--- src/rtl/dram_arb_pkg.sv ---
// Shared constants and helpers for the data-RAM arbiter.
package dram_arb_pkg;
  localparam int DRAM_ADDR_W = 14;
  localparam int DRAM_DATA_W = 32;

  localparam logic ARB_M0 = 1'b0;
  localparam logic ARB_M1 = 1'b1;

  typedef enum logic {
    ST_ARB   = 1'b0,
    ST_LOCK1 = 1'b1
  } arb_st_e;

  function automatic logic [7:0] sat_inc(input logic [7:0] v, input logic [7:0] lim);
    return (v >= lim) ? lim : v + 8'd1;
  endfunction
endpackage

--- src/rtl/dram_rsp_tag.sv ---
// RD_LAT-deep {valid, id} pipe that steers read data back to the issuing port.
module dram_rsp_tag #(
  parameter int RD_LAT = 1
) (
  input  logic clk,
  input  logic rst_n,
  input  logic push,
  input  logic push_id,
  output logic pop,
  output logic pop_id
);
  logic [RD_LAT-1:0] vld_pipe;
  logic [RD_LAT-1:0] id_pipe;

  always_ff @(posedge clk or negedge rst_n) begin
    if (!rst_n) begin
      vld_pipe <= '0;
      id_pipe  <= '0;
    end else begin
      vld_pipe[0] <= push;
      id_pipe[0]  <= push_id;
      for (int i = 1; i < RD_LAT; i++) begin
        vld_pipe[i] <= vld_pipe[i-1];
        id_pipe[i]  <= id_pipe[i-1];
      end
    end
  end

  assign pop    = vld_pipe[RD_LAT-1];
  assign pop_id = id_pipe[RD_LAT-1];
endmodule

--- src/rtl/dram_arb.sv ---
// Round-robin CPU/loader arbiter for the single-port data RAM with bounded m1 burst lock.
module dram_arb
  import dram_arb_pkg::*;
#(
  parameter int ADDR_W   = DRAM_ADDR_W,
  parameter int DATA_W   = DRAM_DATA_W,
  parameter int RD_LAT   = 1,
  parameter int MAX_LOCK = 16
) (
  input  logic                clk,
  input  logic                rst_n,
  input  logic                m0_valid,
  input  logic                m0_we,
  input  logic [ADDR_W-1:0]   m0_addr,
  input  logic [DATA_W-1:0]   m0_wdata,
  input  logic [DATA_W/8-1:0] m0_wstrb,
  output logic                m0_ready,
  output logic                m0_rvalid,
  output logic [DATA_W-1:0]   m0_rdata,
  output logic                cpu_stall,
  input  logic                m1_valid,
  input  logic                m1_we,
  input  logic [ADDR_W-1:0]   m1_addr,
  input  logic [DATA_W-1:0]   m1_wdata,
  input  logic [DATA_W/8-1:0] m1_wstrb,
  input  logic                m1_lock,
  output logic                m1_ready,
  output logic                m1_rvalid,
  output logic [DATA_W-1:0]   m1_rdata,
  output logic                ram_en,
  output logic [DATA_W/8-1:0] ram_we,
  output logic [ADDR_W-1:0]   ram_addr,
  output logic [DATA_W-1:0]   ram_wdata,
  input  logic [DATA_W-1:0]   ram_rdata
);
  localparam int SW = DATA_W / 8;
  localparam logic [7:0] LOCK_MAX = 8'(MAX_LOCK);

  typedef struct packed {
    logic              we;
    logic [ADDR_W-1:0] addr;
    logic [DATA_W-1:0] wdata;
    logic [SW-1:0]     wstrb;
  } req_t;

  req_t req0, req1, sel;
  arb_st_e state, state_nxt;
  logic prio, prio_nxt;
  logic [7:0] lock_cnt, cnt_nxt, cnt_inc;
  logic gnt0, gnt1;
  logic rsp_vld, rsp_id;

  assign req0 = '{we: m0_we, addr: m0_addr, wdata: m0_wdata, wstrb: m0_wstrb};
  assign req1 = '{we: m1_we, addr: m1_addr, wdata: m1_wdata, wstrb: m1_wstrb};

  always_comb begin
    gnt0      = 1'b0;
    gnt1      = 1'b0;
    state_nxt = state;
    prio_nxt  = prio;
    cnt_nxt   = lock_cnt;
    cnt_inc   = sat_inc(lock_cnt, LOCK_MAX);
    if (rst_n) begin
      if (state == ST_LOCK1) begin
        // a saturated lock yields to a waiting m0 even if m1 still wants the bus
        if (m1_valid && !(lock_cnt >= LOCK_MAX && m0_valid)) gnt1 = 1'b1;
        else                                                  gnt0 = m0_valid;
      end else begin
        if (m0_valid && (!m1_valid || prio == ARB_M0)) gnt0 = 1'b1;
        else                                           gnt1 = m1_valid;
      end
    end
    if (gnt0) begin
      prio_nxt  = ARB_M1;
      state_nxt = ST_ARB;
      cnt_nxt   = '0;
    end else if (gnt1) begin
      prio_nxt = ARB_M0;
      if (!m1_lock) begin
        state_nxt = ST_ARB;
        cnt_nxt   = '0;
      end else if (state == ST_ARB) begin
        state_nxt = ST_LOCK1;
        cnt_nxt   = 8'd1;
      end else if (cnt_inc >= LOCK_MAX && m0_valid) begin
        state_nxt = ST_ARB;
        cnt_nxt   = '0;
      end else begin
        cnt_nxt = cnt_inc;
      end
    end else if (state == ST_LOCK1 && !m1_valid) begin
      state_nxt = ST_ARB;
      cnt_nxt   = '0;
    end
  end

  always_ff @(posedge clk or negedge rst_n) begin
    if (!rst_n) begin
      state    <= ST_ARB;
      prio     <= ARB_M0;
      lock_cnt <= '0;
    end else begin
      state    <= state_nxt;
      prio     <= prio_nxt;
      lock_cnt <= cnt_nxt;
    end
  end

  assign sel       = gnt1 ? req1 : req0;
  assign ram_en    = gnt0 | gnt1;
  assign ram_we    = (ram_en && sel.we) ? sel.wstrb : '0;
  assign ram_addr  = ram_en ? sel.addr : '0;
  assign ram_wdata = (ram_en && sel.we) ? sel.wdata : '0;

  assign m0_ready  = gnt0;
  assign m1_ready  = gnt1;
  assign cpu_stall = rst_n & m0_valid & ~gnt0;

  dram_rsp_tag #(.RD_LAT(RD_LAT)) u_tag (
    .clk     (clk),
    .rst_n   (rst_n),
    .push    (ram_en & ~sel.we),
    .push_id (gnt1),
    .pop     (rsp_vld),
    .pop_id  (rsp_id)
  );

  assign m0_rvalid = rsp_vld & (rsp_id == ARB_M0);
  assign m1_rvalid = rsp_vld & (rsp_id == ARB_M1);
  assign m0_rdata  = m0_rvalid ? ram_rdata : '0;
  assign m1_rdata  = m1_rvalid ? ram_rdata : '0;
endmodule
--- config.mk ---
export PLATFORM = ihp-sg13g2
export DESIGN_NAME = dram_arb
export DESIGN_NICKNAME = d
export VERILOG_FILES = /design/src/rtl/dram_arb_pkg.sv /design/src/rtl/dram_rsp_tag.sv /design/src/rtl/dram_arb.sv
export SDC_FILE = /design/constraint.sdc
export NUM_CORES = 1
export LEC_CHECK = 0
export ABC_AREA = 1
export BUFFER_PORTS_ARGS = -buffer_cell sg13g2_buf_2
export CORE_MARGIN = 24
export CORE_UTILIZATION = 30
export CTS_BUF_LIST = sg13g2_buf_8
export DETAILED_ROUTE_END_ITERATION = 10
export MAX_ROUTING_LAYER = Metal4
export PLACE_DENSITY = 0.7
export SLEW_MARGIN = 20
export SYNTH_ARGS = -nofsm -noshare
export SYNTH_HDL_FRONTEND = slang
export SYNTH_SLANG_ARGS = --single-unit
export TNS_END_PERCENT = 30
--- constraint.sdc ---
create_clock -name clk -period 1.2 [get_ports clk]
set_input_delay 0.12 -clock clk [delete_from_list [all_inputs] [get_ports clk]]
set_output_delay 0.12 -clock clk [all_outputs]
set_load 0.01 [all_outputs]
==> results.tsv, run 1 <==
metric	value	unit
status	finished with violations	
violations	setup timing	
power.share.switching	30.58	%
grt_start_max_net_pins	9	
die_w	150.7	um
antenna_cells	0	
final_area	6055	um2
max_freq	0.7605	GHz
ys_ff_latch	9	
synth_nets	479	
ys_seq_area_share	13.94	%
synthCells	340	
power	1437	uW
post-route-drc-count	0	
viasPerCell	4.720	
grt_pass1_vias	3112	
io_pins	259	
initial_utilization	31.47	%
yosys.area_share.simple	54.73	%
synthMuxAreaShare	0	%
drt-wirelength-per-cell	26.24	um
cts_tree	built	
synth_warnings	1	
grt-ovfl-total	0	
synth_compound_area_share	16.18	%
max_slew_margin	89.47	%
dp_slack	-43.70	ps
root_buffer	buf_8	
die_area	22700	um2
register_area	444.5	um2
synthTopCellsByArea	nor2_1 17%, a21oi_1 15%, dfrbpq_1 14%	
slew_violations	0	
synth_comb_area_leader	simple AND/OR/NAND/NOR gates	
ys_types	18	
endpoint_kind	primary output	
min_period_over_period	109.6	%
pwr-share-seq	30.2	%
skew	0.3437	ps
multi_input_area	2277	um2
dpl.hpwl	14.95	mm
p_leak	0.2977	uW
synth.cells.most_frequent	76 x nor2_1, 51 x a21oi_1, 47 x nand2_1	
cts_max_level	1	
fin_cells	633	
grt_usage	13.02	%
finalSetupViolCount	50	
switching_power	439.6	uW
clockBufferDepth	2	
rsz0062_at_grt	true	
internal-power	997.5	uW
max_cap_viol_count	0	
clk-insertion-delay-late	120	ps
drtIter0Drc	147	
slowest_delay	190	ps
pwr-share-comb	51.4	%
ant_nets	0	
worst_slew_pin_slew	264.1	ps
route.metal3.wl	9.314	mm
placed_cell_area	5723	um2
finalCriticalPeriod	1315	ps
fill_cells	588	
taps	0	
path_max_fanout	8	
yosysTopAreaCell	nor2_1	
peakVddDrop	8.291	mV
hold_ws	214.2	ps
numClockSinks	9	
critPathLaunchType	register	
setup_ws	-115.0	ps
layout.nets	773	
wl_metal4	178	um
coreArea	10050	um2
place_inst	625	
syn-cell-area	3162	um2
avgSynthCellArea	9.301	um2
routed_wl	16.61	mm
drive_gt1_share	52.13	%
crit_required	1080	ps
crit_slowest_cell	dfrbpq_1	
io_buffers	258	
dieHeight	150.7	um
num_rows	26	
synth.most_common_cell	nor2_1	
cts_made_buffers	3	
vias	2988	
drt-pass1-iter-count	4	
hold_viol_final	0	
metal2Wirelength	7.115	mm
synth_xor_area_share	0	%
gp_congestion	0.8045	
hp-class	in2reg	
ys.flop_type	dfrbpq_1	
cp_cell_sequence	nand3_1, nand3_1, buf_8, buf_2, buf_4, nor2b_1, a21oi_1, nor2_2, buf_2	
path_clk_slew	20	ps
antenna_found_initial	0	
synth_top_area_share	17.44	%
path_class	reg2out	
areaGrowthSynthToFinish	91.45	%
clkPwrFrac	18.4	%
worstPathArrival	1190	ps
p_per_area	237.4	nW/um2
grt_pass1_wl	22.79	mm
drv_fanout	0	
==> flip-flops by register name, summed over array words and instances, names as in the netlist <==
name	count
u_tag.pop_id	1
u_tag.pop	1
prio	1
state	1
lock_cnt	5
==> layout make-up <==
class                      count  share of cell area [%]
clock buffer                   3                   1.169
clock inverter                 1                 0.08990
inverter                      45                   4.076
multi-input combinational    264                   37.61
sequential                     9                   7.342
timing repair buffer         311                   49.72
==> logic make-up after synthesis <==
logic type / count (synthesis)
AND/OR/NAND/NOR: 208
buffers and inverters: 67
AO/OA/AOI/OAI: 56
flip-flops: 9
==> layer usage <==
layer / part of all wire, % / GRT usage [%] / vias to the layer above
Metal2: 43 / 19.62 / 1303
Metal1: - / - / 1629
Metal4: 1.1 / 0 / 0
Metal5: 0 / - / -
Metal3: 56 / 17.96 / 56
==> power by group through the flow <==
stage / logic [uW] / clock network [uW] / registers (uW)
2_1_floorplan: 304 / 0 / 434
3_3_place_gp: 662 / 0 / 435
3_5_place_dp: 675 / 0 / 436
4_1_cts: 713 / 268 / 435
5_1_grt: 800 / 281 / 436
6_report: 739 / 264 / 435
==> critical path: cells and delay by family (launching register included) <==
family / cells / cell delay [ps]
buffers and inverters: 4 / 450
and+or+nand+nor: 4 / 340
DFF: 1 / 190
AOI/OAI and AO/OA: 1 / 100
==> layout by cell type, fill, tap and decap left out <==
cell      count
buf_1        28
nor2_2       36
nor3_1        4
a21o_1        1
buf_8         9
inv_1        45
dfrbpq_1      7
a21oi_2       1
inv_2         1
buf_2       266
nand2_2       4
nand4_1       5
a21oi_1      50
buf_4         8
nor2b_1      38
dfrbpq_2      2
nor2_1       70
nand3_1       5
nand2_1      45
buf_16        3
nand2b_1      1
o21ai_1       4
==> path summary, 6_finish.rpt <==
kind                                         startpoint                 endpoint  slack, ps  depth (start not counted)
worst max-delay path            lock_cnt[4]$_DFFE_PN0P_                ram_we[2]       -110                          9
worst min-delay path                           m1_valid        state$_DFFE_PN0P_        210                          3
worst max register to register        state$_DFFE_PN0P_  lock_cnt[4]$_DFFE_PN0P_        140                          8
worst min register to register  lock_cnt[3]$_DFFE_PN0P_  lock_cnt[3]$_DFFE_PN0P_        310                          2
max in group asynchronous                         rst_n   u_tag.pop_id$_DFF_PN0_        610                          3
min in group asynchronous                         rst_n         prio$_DFFE_PN0P_        350                          2
==> through the flow <==
step	TNS [ps]	utilization, %
global placement	-3.937	56.95
finish	-4053	60.26
detailed placement	-558.0	56.95
global route	-8591	60.26
floorplan	0	-
CTS	-4706	59.19
==> repair_timing <==
action	CTS	global route
gates resized for setup	24	15
setup buffers	3	1
pin swaps	4	3
hold buffers	0	0
endpoints found under the setup margin	50	50
Note: power is estimated with default switching activity, not from simulation.
==> run 2, diff against run 1 <==
clock period = 1.35 ns   (was 1.2 ns; I/O delays follow)
==> run 2 against run 1 <==
  * The run still ends with setup timing unresolved
  * Cell count rose by 3.5%
  * Combinational power fell by 4.5%
  * Flip-flop and latch count unchanged
  * Die area stayed put
  * Final area up 3.3%
  * Non-clock buffer count up 22
  * Clock skew barely moved
  * Clock power is 11% lower
  * Via count up 1.6%
==> results.tsv, run 2 (synthesis gave the netlist of run 1 again) <==
metric	value	unit	change
max_freq	0.7107	GHz	
largest_reg_flops	5		unchanged
max_cap_viol_count	0		unchanged
cts_max_level	1		unchanged
dieHeight	150.7	um	unchanged
ant_nets	0		unchanged
path_clk_slew	20	ps	about the same
endpoint_kind	register		
hold_viol_final	0		unchanged
grt_pass1_vias	3130		+0.58%
cts_made_buffers	3		unchanged
setup_ws	-57.14	ps	+57.86 ps
coreArea	10050	um2	unchanged
gp_congestion	0.8059		+0.17%
post-route-drc-count	0		unchanged
routed_wl	16.96	mm	+2.1%
wl_metal4	301	um	+69%
layout_commonest_cell	buf_2		
p_per_area	212.4	nW/um2	-11%
die_w	150.7	um	unchanged
drtIter0Drc	209		+42%
num_rows	26		unchanged
dp_slack	-130.1	ps	-86.41 ps
violations	setup timing		
power.share.switching	30.92	%	+0.34 points
clkPwrFrac	17.8	%	-0.6 points
pwr-share-comb	53.1	%	+1.7 points
slew_violations	0		unchanged
clockBufferDepth	2		unchanged
peakVddDrop	2.161	mV	-74%
initial_utilization	31.47	%	unchanged
r2r_slack	-60	ps	-200 ps
register_area	444.5	um2	unchanged
die_area	22700	um2	unchanged
internal-power	917.8	uW	-8.0%
critPathLaunchType	register		
hp-class	in2reg		
metal2Wirelength	7.285	mm	+2.4%
min_period_over_period	104.2	%	
finalCriticalPeriod	1407	ps	
grt_usage	13.20	%	+0.18 points
areaGrowthSynthToFinish	97.82	%	
top_layer_used	Metal4		
pwr-share-seq	29.1	%	-1.1 points
worst_slew_pin_slew	224.7	ps	-39.48 ps
root_buffer	buf_8		
grt-ovfl-total	0		unchanged
path_class	reg2reg		
finalSetupViolCount	36		-28%
max_slew_margin	91.04	%	+1.6 points
io_pins	259		unchanged
worstPathArrival	1410	ps	+220 ps
status	finished with violations		
layout.nets	795		+2.8%
rsz0062_at_grt	true		
fill_cells	589		+0.17%
drv_fanout	0		unchanged
drt-pass1-iter-count	4		unchanged
vias	3036		+1.6%
clk-insertion-delay-late	120	ps	about the same
path_max_fanout	2		-6
skew	0.5999	ps	+0.2562 ps
top_register	lock_cnt		
grt_start_max_net_pins	9		unchanged
multi_input_area	2301	um2	+1.0%
drive_gt1_share	51.76	%	-0.38 points
antenna_cells	0		unchanged
taps	0		unchanged
hold_ws	236.4	ps	+22.25 ps
numClockSinks	9		unchanged
switching_power	410.9	uW	-6.5%
grt_pass1_wl	23.24	mm	+2.0%
drt-wirelength-per-cell	25.89	um	-1.3%
crit_required	1360	ps	+280 ps
p_leak	0.2833	uW	-4.8%
dpl.hpwl	14.90	mm	-0.32%
antenna_found_initial	0		unchanged
layout_common_cells	272 x buf_2, 70 x nor2_1, 49 x a21oi_1, 47 x buf_1, 44 x inv_1		
viasPerCell	4.635		-1.8%
cts_tree	built		
route.metal3.wl	9.372	mm	+0.62%
io_buffers	258		unchanged
[run 2: cell types whose count changed in the layout (fill, tap and decap cells not counted), sizes merged]
| cell | before | now |
|---|---|---|
| buf | 314 | 336 |
[run 2: worst paths after layout]
check                                        startpoint                       to  depth (start not counted)
worst max-delay path                   prio$_DFFE_PN0P_         prio$_DFFE_PN0P_                         16
worst min-delay path                           m1_valid        state$_DFFE_PN0P_                          3
worst max register to register         prio$_DFFE_PN0P_         prio$_DFFE_PN0P_                         16
worst min register to register  lock_cnt[2]$_DFFE_PN0P_  lock_cnt[2]$_DFFE_PN0P_                          2
max in group asynchronous                         rst_n  lock_cnt[4]$_DFFE_PN0P_                          3
min in group asynchronous                         rst_n        state$_DFFE_PN0P_                          2
[run 2: power groups by stage]
| stage | clock network [uW] | registers, uW | logic, uW |
|---|---|---|---|
| 6_report | 236 | 387 | 706 |
| 5_1_grt | 253 | 388 | 768 |
| 4_1_cts | 242 | 387 | 609 |
| 3_5_place_dp | 0 | 388 | 584 |
| 3_3_place_gp | 0 | 387 | 574 |
| 2_1_floorplan | 0 | 386 | 271 |
[run 2: what timing repair did]
item                                    4_1_cts  5_1_grt
resized for setup                            16       41
endpoints found under the setup margin       50       55
setup buffers                                14       20
hold buffers                                  0        0
pin swaps                                     4        4
[run 2: critical path: stages, from the launching register on]
cell	delay (ps)
dfrbpq_2	190
buf_1	70
buf_1	70
buf_1	80
buf_1	80
buf_1	70
buf_1	70
buf_1	70
buf_1	60
buf_1	60
buf_1	70
buf_1	60
buf_1	60
buf_1	60
buf_1	60
buf_1	70
a21o_1	90
[run 2: layer usage]
layer	vias to the layer above	track usage (%)
Metal5	-	-
Metal4	0	0
Metal3	49	18.19
Metal2	1312	19.91
Metal1	1675	-
[run 2: area by class of cell]
cell class,instances,share of cell area [%]
clock buffer,3,1.131
inverter,45,3.973
multi-input combinational,264,36.77
clock inverter,1,0.08701
timing repair buffer,333,50.93
sequential,9,7.106
[run 2: stage by stage]
stage | area (um2) | total power [uW] | std cells | util (%) | setup TNS [ps]
floorplan | 3163 | 656.6 | 340 | - | 0
global placement | 5641 | 961.7 | 620 | 56.14 | 0
detailed placement | 5648 | 971.9 | 621 | 56.21 | -912.7
CTS | 5871 | 1237 | 638 | 58.43 | 0
global route | 6256 | 1409 | 655 | 62.26 | -3804
finish | 6256 | 1329 | 655 | 62.26 | -757.3
